==> src/rtl/if_fetch_stage_pkg.sv <==
// if_fetch_stage_pkg: shared constants for the fetch stage and its IF/ID bundle
package if_fetch_stage_pkg;
   localparam int          INSTR_W      = 32;
   localparam logic [31:0] NOP          = 32'h0;
   localparam logic [31:0] RESET_PC_DEF = 32'h0000_0000;
endpackage

==> src/rtl/if_fetch_stage_if.sv <==
// if_fetch_stage_if: control inputs, ROM port and IF/ID outputs of the fetch stage
interface if_fetch_stage_if import if_fetch_stage_pkg::*; #(
   parameter int ADDR_W = 5,
   parameter int CNT_W  = 16
);
   logic                stall;
   logic                redirect_valid;
   logic [31:0]         redirect_pc;
   logic [ADDR_W-1:0]   rom_addr;
   logic [INSTR_W-1:0]  rom_instr;
   logic [31:0]         pc;
   logic [31:0]         if_pc;
   logic [31:0]         if_pc4;
   logic [INSTR_W-1:0]  if_instr;
   logic                if_valid;
   logic                align_err;
   logic [CNT_W-1:0]    fetch_count;
   modport master (
      input  stall, redirect_valid, redirect_pc, rom_instr,
      output rom_addr, pc, if_pc, if_pc4, if_instr, if_valid, align_err, fetch_count
   );
   modport slave (
      output stall, redirect_valid, redirect_pc, rom_instr,
      input  rom_addr, pc, if_pc, if_pc4, if_instr, if_valid, align_err, fetch_count
   );
endinterface

==> src/rtl/if_fetch_stage.sv <==
// if_fetch_stage: PC register, ROM addressing and IF/ID pipeline register
// with redirect > stall > run priority and a saturating fetch counter.
module if_fetch_stage import if_fetch_stage_pkg::*; #(
   parameter int          ADDR_W   = 5,
   parameter logic [31:0] RESET_PC = RESET_PC_DEF,
   parameter int          CNT_W    = 16
) (
   input logic               clk,
   input logic               rst,
   if_fetch_stage_if.master  f
);
   logic [31:0] pc_next4;
   assign pc_next4   = f.pc + 32'd4;
   assign f.rom_addr = f.pc[ADDR_W+1:2];
   always_ff @(posedge clk) begin
      if (rst) begin
         f.pc        <= RESET_PC;
         f.align_err <= 1'b0;
      end else if (f.redirect_valid) begin
         f.pc <= {f.redirect_pc[31:2], 2'b00};
         if (|f.redirect_pc[1:0]) f.align_err <= 1'b1;
      end else if (!f.stall) begin
         f.pc <= pc_next4;
      end
   end
   // a redirect squashes the word fetched this cycle but keeps the old if_pc
   always_ff @(posedge clk) begin
      if (rst) begin
         f.if_pc       <= 32'h0;
         f.if_pc4      <= 32'h0;
         f.if_instr    <= NOP;
         f.if_valid    <= 1'b0;
         f.fetch_count <= '0;
      end else if (f.redirect_valid) begin
         f.if_instr <= NOP;
         f.if_valid <= 1'b0;
      end else if (!f.stall) begin
         f.if_instr <= f.rom_instr;
         f.if_pc    <= f.pc;
         f.if_pc4   <= pc_next4;
         f.if_valid <= 1'b1;
         if (~&f.fetch_count) f.fetch_count <= f.fetch_count + CNT_W'(1);
      end
   end
endmodule

==> src/flat_wrapper.sv <==
// flat-port wrapper written by rule: the top's interface ports become plain ports
module if_fetch_stage_flat import if_fetch_stage_pkg::*;
#(
   parameter int          ADDR_W   = 5,
   parameter logic [31:0] RESET_PC = RESET_PC_DEF,
   parameter int          CNT_W    = 16
)
  (clk, rst, f_stall, f_redirect_valid, f_redirect_pc, f_rom_instr, f_rom_addr, f_pc, f_if_pc, f_if_pc4, f_if_instr, f_if_valid, f_align_err, f_fetch_count);
  if_fetch_stage_if #(.ADDR_W(ADDR_W), .CNT_W(CNT_W)) f_i ();
  input logic clk;
  input logic rst;
  input wire logic [$bits(f_i.stall)-1:0] f_stall;
  input wire logic [$bits(f_i.redirect_valid)-1:0] f_redirect_valid;
  input wire logic [$bits(f_i.redirect_pc)-1:0] f_redirect_pc;
  input wire logic [$bits(f_i.rom_instr)-1:0] f_rom_instr;
  output wire logic [$bits(f_i.rom_addr)-1:0] f_rom_addr;
  output wire logic [$bits(f_i.pc)-1:0] f_pc;
  output wire logic [$bits(f_i.if_pc)-1:0] f_if_pc;
  output wire logic [$bits(f_i.if_pc4)-1:0] f_if_pc4;
  output wire logic [$bits(f_i.if_instr)-1:0] f_if_instr;
  output wire logic [$bits(f_i.if_valid)-1:0] f_if_valid;
  output wire logic [$bits(f_i.align_err)-1:0] f_align_err;
  output wire logic [$bits(f_i.fetch_count)-1:0] f_fetch_count;
  assign f_i.stall = f_stall;
  assign f_i.redirect_valid = f_redirect_valid;
  assign f_i.redirect_pc = f_redirect_pc;
  assign f_i.rom_instr = f_rom_instr;
  assign f_rom_addr = f_i.rom_addr;
  assign f_pc = f_i.pc;
  assign f_if_pc = f_i.if_pc;
  assign f_if_pc4 = f_i.if_pc4;
  assign f_if_instr = f_i.if_instr;
  assign f_if_valid = f_i.if_valid;
  assign f_align_err = f_i.align_err;
  assign f_fetch_count = f_i.fetch_count;
  if_fetch_stage #(.ADDR_W(ADDR_W), .RESET_PC(RESET_PC), .CNT_W(CNT_W)) u_core (.clk(clk), .rst(rst), .f(f_i));
endmodule
==> config.mk <==
export PLATFORM = asap7
export DESIGN_NAME = if_fetch_stage_flat
export DESIGN_NICKNAME = d
export VERILOG_FILES = /design/src/rtl/if_fetch_stage_pkg.sv /design/src/rtl/if_fetch_stage_if.sv /design/src/rtl/if_fetch_stage.sv /design/src/flat_wrapper.sv
export SDC_FILE = /design/constraint.sdc
export NUM_CORES = 1
export LEC_CHECK = 0
export BUFFER_PORTS_ARGS = -buffer_cell BUFx4_ASAP7_75t_R
export CAP_MARGIN = 20
export CORE_MARGIN = 2
export CORE_UTILIZATION = 53
export CORNER = TC
export CTS_CLUSTER_SIZE = 8
export DETAILED_ROUTE_END_ITERATION = 16
export PLACE_DENSITY = 0.82
export SYNTH_ARGS = -nofsm -noshare
export SYNTH_HDL_FRONTEND = slang
export SYNTH_SLANG_ARGS = --single-unit
==> constraint.sdc <==
# times in ps, capacitances in fF
create_clock -name clk -period 340 [get_ports clk]
set_input_delay 51 -clock clk [delete_from_list [all_inputs] [get_ports clk]]
set_output_delay 51 -clock clk [all_outputs]
set_load 2 [all_outputs]
==> flow_summary.json, run 1 <==
{
  "outcome": "finished clean",
  "drive_gt1_frac": 0.460,
  "area_growth_pct": 30.0,
  "final_cell_mix": "213 x BUFx4, 143 x INVx1, 140 x DFFHQNx1, 76 x OA211x2, 43 x OR2x2",
  "peakVddDrop_uv": 4620,
  "worst_setup_path_startpoint": "u_core.f.fetch_count[3]$_SDFFE_PP0P_",
  "cp_slowest_cell": "OAI21x1",
  "cts_made_buffers": 17,
  "start_kind": "flip-flop",
  "slew_headroom": 0.511,
  "timing.critical_path.mode_cell": "OAI21x1",
  "yosysWarnings": 1,
  "core_area_um2": 176,
  "hp-start": "f_redirect_pc[2]",
  "hpwl_um": 1840,
  "grt_max_degree": 80,
  "pre_cts_ws_ps": 21.1,
  "tightest_slew_ps": 157,
  "maxCapViolCount": 0,
  "dp.cells": 1051,
  "initial_core_util": 0.541,
  "final_area_um2": 124,
  "postPlaceCellArea_um2": 118,
  "cts_resized": 0,
  "worstPathRequired_ps": 414,
  "power.leakage_nw": 128,
  "antenna_left": 0,
  "yosysSeqAreaShare": 0.427,
  "final_cells": 1090,
  "cts_setup_buffers": 0,
  "route.m3.wl_um": 1130,
  "rows": 49,
  "worstHoldPathType": "input port to flip-flop",
  "gp_congestion": 0.574,
  "final_core_util": 0.704,
  "r2r-start": "u_core.f.fetch_count[3]$_SDFFE_PP0P_",
  "cts.clk_slew.worst_paths_ps": 16,
  "finClkSkew_ps": 5.34,
  "grt_pass1_vias": 6928,
  "clockBufferDepth": 2,
  "yosysUniqueCellTypes": 28,
  "final_common_cell": "BUFx4",
  "p_per_area_nw_per_um2": 9870,
  "m2Wirelength_um": 827,
  "nets": 1048,
  "mappedNetlistArea_um2": 95.5,
  "via_per_inst": 6.91,
  "worstSetupPathType": "flip-flop to flip-flop",
  "worst_setup_path_end_kind": "flip-flop",
  "rsz0062_at_grt": "false",
  "cts_tree": "built",
  "multi_input_area_um2": 43.3,
  "dieArea_um2": 304,
  "slew_violations": 0,
  "syn_inst": 771,
  "setup_slack_ps": 17.0,
  "fmax_ghz": 3.10,
  "insertedDiodeCount": 0,
  "ff_latch_area_um2": 40.8,
  "grt_pass1_wl_um": 3700,
  "fin_crit_ps": 323,
  "ioPinCount": 219,
  "first_pass_iters": 4,
  "hold_buffers": 8,
  "grt_overflow_total": 0,
  "clock-root-buffer": "BUFx4",
  "crit_chain": "OR4x1, OR5x1, OAI21x1, OAI21x1, OA211x2",
  "final_hold_viol_count": 0,
  "path_buf_inv": 0,
  "dr_wl_m4_um": 292,
  "cts.sinks": 140,
  "syn_area_per_cell_um2": 0.124,
  "clock_latency_ps": 83,
  "drt_wl_total_um": 2430,
  "grt_usage": 0.0950,
  "chipHeight_um": 17.4,
  "drtIter0Drc": 148,
  "h-tree-depth": 4,
  "post_drt_wl_per_cell_um": 2.22,
  "fillers": 899,
  "vias": 7533,
  "fp.dieW_um": 17.4,
  "io_buffer_count": 212,
  "drc": 0,
  "slowest_delay_ps": 73,
  "ys_ff_latch": 140,
  "worstPathArrival_ps": 397,
  "crit_family": "compound AO/OA/AOI/OAI gates",
  "fin_crit_sh": 0.950,
  "final.setup.tns_ps": 0,
  "path_max_fanout": 15,
  "finalSetupViolCount": 0
}
[per-stage QoR]
stage                     total power [W]  hold WS [ps]
after floorplan                  0.000659          50.5
after global placement           0.000730          52.0
after detailed placement         0.000731          52.3
after CTS                         0.00123          5.93
after global routing              0.00125          2.91
final                             0.00123          8.25
[layer usage]
metal  track usage  up-vias
M1               -     2954
M2           0.193     3876
M3           0.185      537
M4          0.0435      164
M5          0.0434        2
M6               0        0
M7               0        -
[cell usage after synthesis]
master	count	area share
AND2x2	22	0.020
AND3x1	30	0.027
AND4x1	1	0.0011
AND5x1	1	0.0012
AO21x1	33	0.030
AO221x1	1	0.0015
AO22x1	7	0.0096
AO32x1	11	0.013
AOI211x1	2	0.0037
AOI21x1	13	0.016
BUFx2	60	0.046
BUFx3	4	0.0037
BUFx6f	2	0.0031
DFFHQNx1	140	0.43
INVx1	144	0.066
NAND2x1	42	0.038
NOR2x1	12	0.011
NOR3x1	2	0.0034
OA211x2	76	0.093
OA21x2	16	0.017
OAI21x1	35	0.043
OAI22x1	1	0.0015
OR2x2	43	0.039
OR3x1	29	0.027
OR4x1	22	0.024
OR5x1	5	0.0061
TIELOx1	1	0.00046
XNOR2x2	16	0.027
[final cells by class]
| type | instances | share of cell area |
|---|---|---|
| Multi-Input combinational cell | 420 | 0.349 |
| Sequential cell | 140 | 0.329 |
| Timing Repair Buffer | 251 | 0.202 |
| Inverter | 144 | 0.0508 |
| Clock buffer | 24 | 0.0403 |
| Tap cell | 98 | 0.0230 |
| Clock inverter | 7 | 0.00434 |
| Tie cell | 6 | 0.00211 |
[state kept, by name (all words and copies together) (netlist names)]
signal,flops
u_core.f.if_instr,32
u_core.f.if_pc4,30
u_core.f.if_pc,30
u_core.f.pc,30
u_core.f.fetch_count,16
u_core.f.align_err,1
u_core.f.if_valid,1
[kinds of logic after synthesis]
family | Yosys count | synth area share
other cells | 1 | 0.000458
simple gates | 209 | 0.198
compound gates | 195 | 0.229
flops | 140 | 0.427
buf+inv | 210 | 0.118
xor+xnor | 16 | 0.0269
[power by group]
group | switching (W) | internal (W)
Combinational | 0.0000876 | 0.000101
Clock | 0.000196 | 0.000313
Sequential | 0.0000125 | 0.000516
Total | 0.000296 | 0.000929
[final timing paths]
| path | end | slack (ps) | depth (start not counted) |
|---|---|---|---|
| max | u_core.f.fetch_count[6]$_SDFFE_PP0P_ | 17 | 5 |
| min | u_core.f.pc[2]$_SDFFE_PP0P_ | 8 | 2 |
| max reg2reg | u_core.f.fetch_count[6]$_SDFFE_PP0P_ | 17 | 5 |
| min reg2reg | u_core.f.if_pc4[26]$_SDFFE_PP0P_ | 52 | 1 |
Power figures use the tool's default switching activity.
==> run 2, diff against run 1 <==
==> constraint.sdc (replaced) <==
# times in ps, capacitances in fF
create_clock -name clk -period 370 [get_ports clk]
set_input_delay 55.5 -clock clk [delete_from_list [all_inputs] [get_ports clk]]
set_output_delay 55.5 -clock clk [all_outputs]
set_load 2 [all_outputs]
==> flow_summary.json, run 2 (synthesis gave the netlist of run 1 again) <==
{
  "outcome": "finished clean",
  "finClkSkew_ps": 5.60,
  "nets": 1033,
  "clock-root-buffer": "BUFx4",
  "slowest_delay_ps": 73,
  "final_cells": 1076,
  "clockBufferDepth": 2,
  "worstPathRequired_ps": 438,
  "io_buffer_count": 212,
  "chipHeight_um": 17.4,
  "fin_crit_ps": 319,
  "final.setup.tns_ps": 0,
  "final_hold_viol_count": 0,
  "start_kind": "flip-flop",
  "dp.cells": 1040,
  "core_area_um2": 176,
  "finalHoldWorstSlack_ps": 3.62,
  "fin_crit_sh": 0.863,
  "worstPathArrival_ps": 387,
  "antenna_left": 0,
  "post_drt_wl_per_cell_um": 2.28,
  "rsz0062_at_grt": "false",
  "h-tree-depth": 4,
  "power.switching_w": 0.000284,
  "ioPinCount": 219,
  "swShare": 0.248,
  "finalSetupViolCount": 0,
  "hpwl_um": 1860,
  "drt_wl_total_um": 2450,
  "tightest_slew_ps": 127,
  "grt_pass1_wl_um": 3730,
  "vias": 7583,
  "path_buf_inv": 0,
  "final_cell_mix": "213 x BUFx4, 143 x INVx1, 140 x DFFHQNx1, 76 x OA211x2, 43 x OR2x2",
  "gp_congestion": 0.577,
  "route.m3.wl_um": 1120,
  "timing.critical_path.mode_cell": "OR4x1",
  "largest_reg_flops": 32,
  "cts_made_buffers": 17,
  "p_int_w": 0.000858,
  "drtIter0Drc": 212,
  "final_common_cell": "BUFx4",
  "grt_usage": 0.0961,
  "slew_violations": 0,
  "cts.clk_slew.worst_paths_ps": 16,
  "insertedDiodeCount": 0,
  "cp_slowest_cell": "DFFHQNx1",
  "grt_pass1_vias": 6922,
  "peakVddDrop_uv": 3890,
  "fp.dieW_um": 17.4,
  "power_frac_seq": 0.427,
  "dieArea_um2": 304,
  "crit_chain": "OR4x1, OR3x1, OR4x1, XNOR2x2, OA211x2",
  "rows": 49,
  "crit_family": "simple AND/OR/NAND/NOR gates",
  "cts_resized": 0,
  "dr_wl_m4_um": 291,
  "via_per_inst": 7.05,
  "grt_overflow_total": 0,
  "cts_tree": "built",
  "slew_headroom": 0.604,
  "worstSetupPathType": "flip-flop to flip-flop",
  "grt_max_degree": 47,
  "power.leakage_nw": 126,
  "cts.sinks": 140,
  "first_pass_iters": 4,
  "combPwrFrac": 0.148,
  "power.clock.fraction": 0.426,
  "worstHoldPathType": "input port to flip-flop",
  "area_growth_pct": 29.1,
  "maxCapViolCount": 0,
  "drc": 0,
  "fmax_ghz": 3.13,
  "top_register": "u_core.f.if_instr",
  "path_max_fanout": 6,
  "worst_setup_path_end_kind": "flip-flop",
  "initial_core_util": 0.541,
  "fillers": 904,
  "m2Wirelength_um": 856,
  "p_per_area_nw_per_um2": 9260,
  "drive_gt1_frac": 0.452,
  "clock_latency_ps": 83
}
==> run 2: metal layers <==
metal	share of wire	vias to the layer above	GRT usage
M1	-	2925	-
M2	0.35	3940	0.202
M3	0.46	554	0.181
M4	0.12	164	0.0443
M5	0.076	0	0.0458
M6	0	0	0
M7	0	-	0
==> run 2: layout make-up <==
cell class	instances	area [um2]	area share
multi-input combinational	420	43.3	0.351
clock inverter	9	1.02	0.00828
inverter	144	6.31	0.0512
sequential	140	40.8	0.331
clock buffer	23	4.99	0.0404
timing repair buffer	236	23.7	0.192
tie	6	0.262	0.00213
tap	98	2.86	0.0232
==> run 2: worst reg2reg max path, stage by stage, from the launching register on <==
cell	delay, ps
DFFHQNx1	73
OR4x1	59
OR3x1	50
OR4x1	59
XNOR2x2	37
OA211x2	25
==> run 2: what timing repair did <==
| item | CTS | global route |
|---|---|---|
| hold buffers | 0 | 4 |
| setup buffers | 0 | 0 |
| hold endpoints to repair | 0 | 4 |
==> run 2: power by group through the flow <==
stage / Combinational [W] / Clock [W] / Sequential [W]
global route: 0.000177 / 0.000503 / 0.000487
floorplan: 0.000107 / 0 / 0.000498
detailed placement: 0.000169 / 0 / 0.000501
finish: 0.000169 / 0.000486 / 0.000487
global placement: 0.000168 / 0 / 0.000501
CTS: 0.000169 / 0.000488 / 0.000487
==> run 2: stage by stage <==
step	power (W)	utilization	setup slack (ps)	instance area [um2]
after floorplan	0.000605	-	59.5	95.7
after CTS	0.00114	0.697	52.2	123
after global placement	0.000669	0.663	58.3	117
final	0.00114	0.699	50.8	123
after detailed placement	0.000670	0.663	53.2	117
after global routing	0.00117	0.699	43.8	123
==> run 2: worst paths after layout <==
path / startpoint / to / slack (ps) / depth (start not counted)
min: f_redirect_pc[16] / u_core.f.pc[16]$_SDFFE_PP0P_ / 4 / 3
max: u_core.f.pc[8]$_SDFFE_PP0P_ / u_core.f.if_pc4[31]$_SDFFE_PP0P_ / 51 / 5
max reg2reg: u_core.f.pc[8]$_SDFFE_PP0P_ / u_core.f.if_pc4[31]$_SDFFE_PP0P_ / 51 / 5
min reg2reg: u_core.f.if_pc4[23]$_SDFFE_PP0P_ / u_core.f.if_pc4[23]$_SDFFE_PP0P_ / 53 / 1
==> run 3, diff against run 2 <==
--- a/config.mk
+++ b/config.mk
@@ -7,7 +7,6 @@
 export LEC_CHECK = 0
 export BUFFER_PORTS_ARGS = -buffer_cell BUFx4_ASAP7_75t_R
 export CAP_MARGIN = 20
-export CORE_MARGIN = 2
 export CORE_UTILIZATION = 53
 export CORNER = TC
 export CTS_CLUSTER_SIZE = 8
==> flow_summary.json, run 3 (synthesis gave the netlist of run 1 again) <==
{
  "area_growth_pct": 28.3,
  "cp_slowest_cell": "DFFHQNx1",
  "timing.reg2reg.setup_slack_ps": 51,
  "crit_chain": "OR4x1, OR3x1, OR4x1, XNOR2x2, OA211x2",
  "worst_setup_path_end_kind": "flip-flop",
  "outcome": "finished clean",
  "timing.critical_path.mode_cell": "OR4x1",
  "power.leakage_nw": 125,
  "cts_tree": "built",
  "nets": 1034,
  "clock-root-buffer": "BUFx4",
  "worstPathRequired_ps": 438,
  "peakVddDrop_uv": 3520,
  "io_buffer_count": 212,
  "rows": 49,
  "final_area_um2": 123,
  "postPlaceCellArea_um2": 117,
  "cts_made_buffers": 17,
  "post_drt_wl_per_cell_um": 2.03,
  "path_max_fanout": 6,
  "cts.sinks": 140,
  "cts.clk_slew.worst_paths_ps": 14,
  "dieArea_um2": 238,
  "drc": 0,
  "slew_headroom": 0.681,
  "maxCapViolCount": 0,
  "h-tree-depth": 4,
  "finalSetupViolCount": 0,
  "via_per_inst": 6.96,
  "top_register": "u_core.f.if_instr",
  "grt_pass1_vias": 6880,
  "power_w": 0.00109,
  "gp_congestion": 0.556,
  "grt_overflow_total": 0,
  "fin_crit_sh": 0.863,
  "drtIter0Drc": 174,
  "final_cell_mix": "213 x BUFx4, 143 x INVx1, 140 x DFFHQNx1, 76 x OA211x2, 43 x OR2x2",
  "p_per_area_nw_per_um2": 8880,
  "chipHeight_um": 15.4,
  "rsz0062_at_grt": "false",
  "grt_usage": 0.110,
  "worstSetupPathType": "flip-flop to flip-flop",
  "antenna_left": 0,
  "pre_cts_ws_ps": 51.6,
  "slew_violations": 0,
  "tightest_slew_ps": 102,
  "ioPinCount": 219,
  "drive_gt1_frac": 0.452,
  "fp.dieW_um": 15.4,
  "core_area_um2": 177,
  "grt_max_degree": 80,
  "fin_crit_ps": 319,
  "fmax_ghz": 3.13,
  "initial_core_util": 0.539,
  "final_hold_viol_count": 0,
  "grt_pass1_wl_um": 3430,
  "hpwl_um": 1600,
  "finClkSkew_ps": 5.00,
  "worstPathArrival_ps": 387,
  "slowest_delay_ps": 72,
  "fillers": 899,
  "cts_resized": 0,
  "finalHoldWorstSlack_ps": 4.12,
  "setup_slack_ps": 50.7,
  "start_kind": "flip-flop",
  "worstHoldPathType": "input port to flip-flop",
  "clock_latency_ps": 83,
  "first_pass_iters": 4,
  "clockBufferDepth": 2,
  "drt_wl_total_um": 2190,
  "final.setup.tns_ps": 0,
  "vias": 7494,
  "insertedDiodeCount": 0,
  "largest_reg_flops": 32,
  "final_common_cell": "BUFx4"
}
run 3: per-layer routing:
| metal | vias to the layer above | wire length (um) | global-route usage | part of all wire |
|---|---|---|---|---|
| M3 | 567 | 1010 | 0.208 | 0.46 |
| M4 | 158 | 257 | 0.0411 | 0.12 |
| M1 | 2926 | - | - | - |
| M6 | 0 | 0 | 0 | 0 |
| M2 | 3843 | 784 | 0.246 | 0.36 |
| M7 | - | 0 | 0 | 0 |
| M5 | 0 | 136 | 0.0481 | 0.062 |
run 3: area by class of cell:
| class | count | area, um2 | share of cell area |
|---|---|---|---|
| inverters | 144 | 6.31 | 0.0515 |
| clock inverters | 8 | 0.656 | 0.00535 |
| clock buffers | 23 | 4.43 | 0.0362 |
| multi-input cells | 420 | 43.3 | 0.353 |
| tie cells | 6 | 0.262 | 0.00214 |
| flip-flops and latches | 140 | 40.8 | 0.333 |
| repair buffers | 237 | 23.9 | 0.195 |
| well taps | 98 | 2.86 | 0.0233 |
run 3: timing repair:
action                                 CTS  global route
setup buffers                            0             0
endpoints found under the hold margin    0             6
hold buffers                             0             6
run 3: worst paths after layout:
path / to / from / cells after the start
min reg2reg: u_core.f.if_pc4[28]$_SDFFE_PP0P_ / u_core.f.if_pc4[28]$_SDFFE_PP0P_ / 1
max reg2reg: u_core.f.if_pc4[31]$_SDFFE_PP0P_ / u_core.f.pc[8]$_SDFFE_PP0P_ / 5
min: u_core.f.pc[14]$_SDFFE_PP0P_ / f_redirect_pc[14] / 3
max: u_core.f.if_pc4[31]$_SDFFE_PP0P_ / u_core.f.pc[8]$_SDFFE_PP0P_ / 5
run 3: through the flow:
stage,util,std cells
global route,0.692,1076
detailed placement,0.661,1039
CTS,0.689,1070
global placement,0.661,1039
finish,0.692,1076
floorplan,-,776
run 3: critical path, delay by kind of cell (launching register included):
kind            cells  cell delay, ps
flops               1              72
compound gates      1              25
xor+xnor            1              35
simple gates        3             171
run 3: power breakdown:
group	internal (W)	total, W	leakage [nW]	switching, W
combinational	0.0000909	0.000168	86.2	0.0000771
clock	0.000254	0.000434	7.27	0.000180
sequential	0.000474	0.000487	31.2	0.0000135
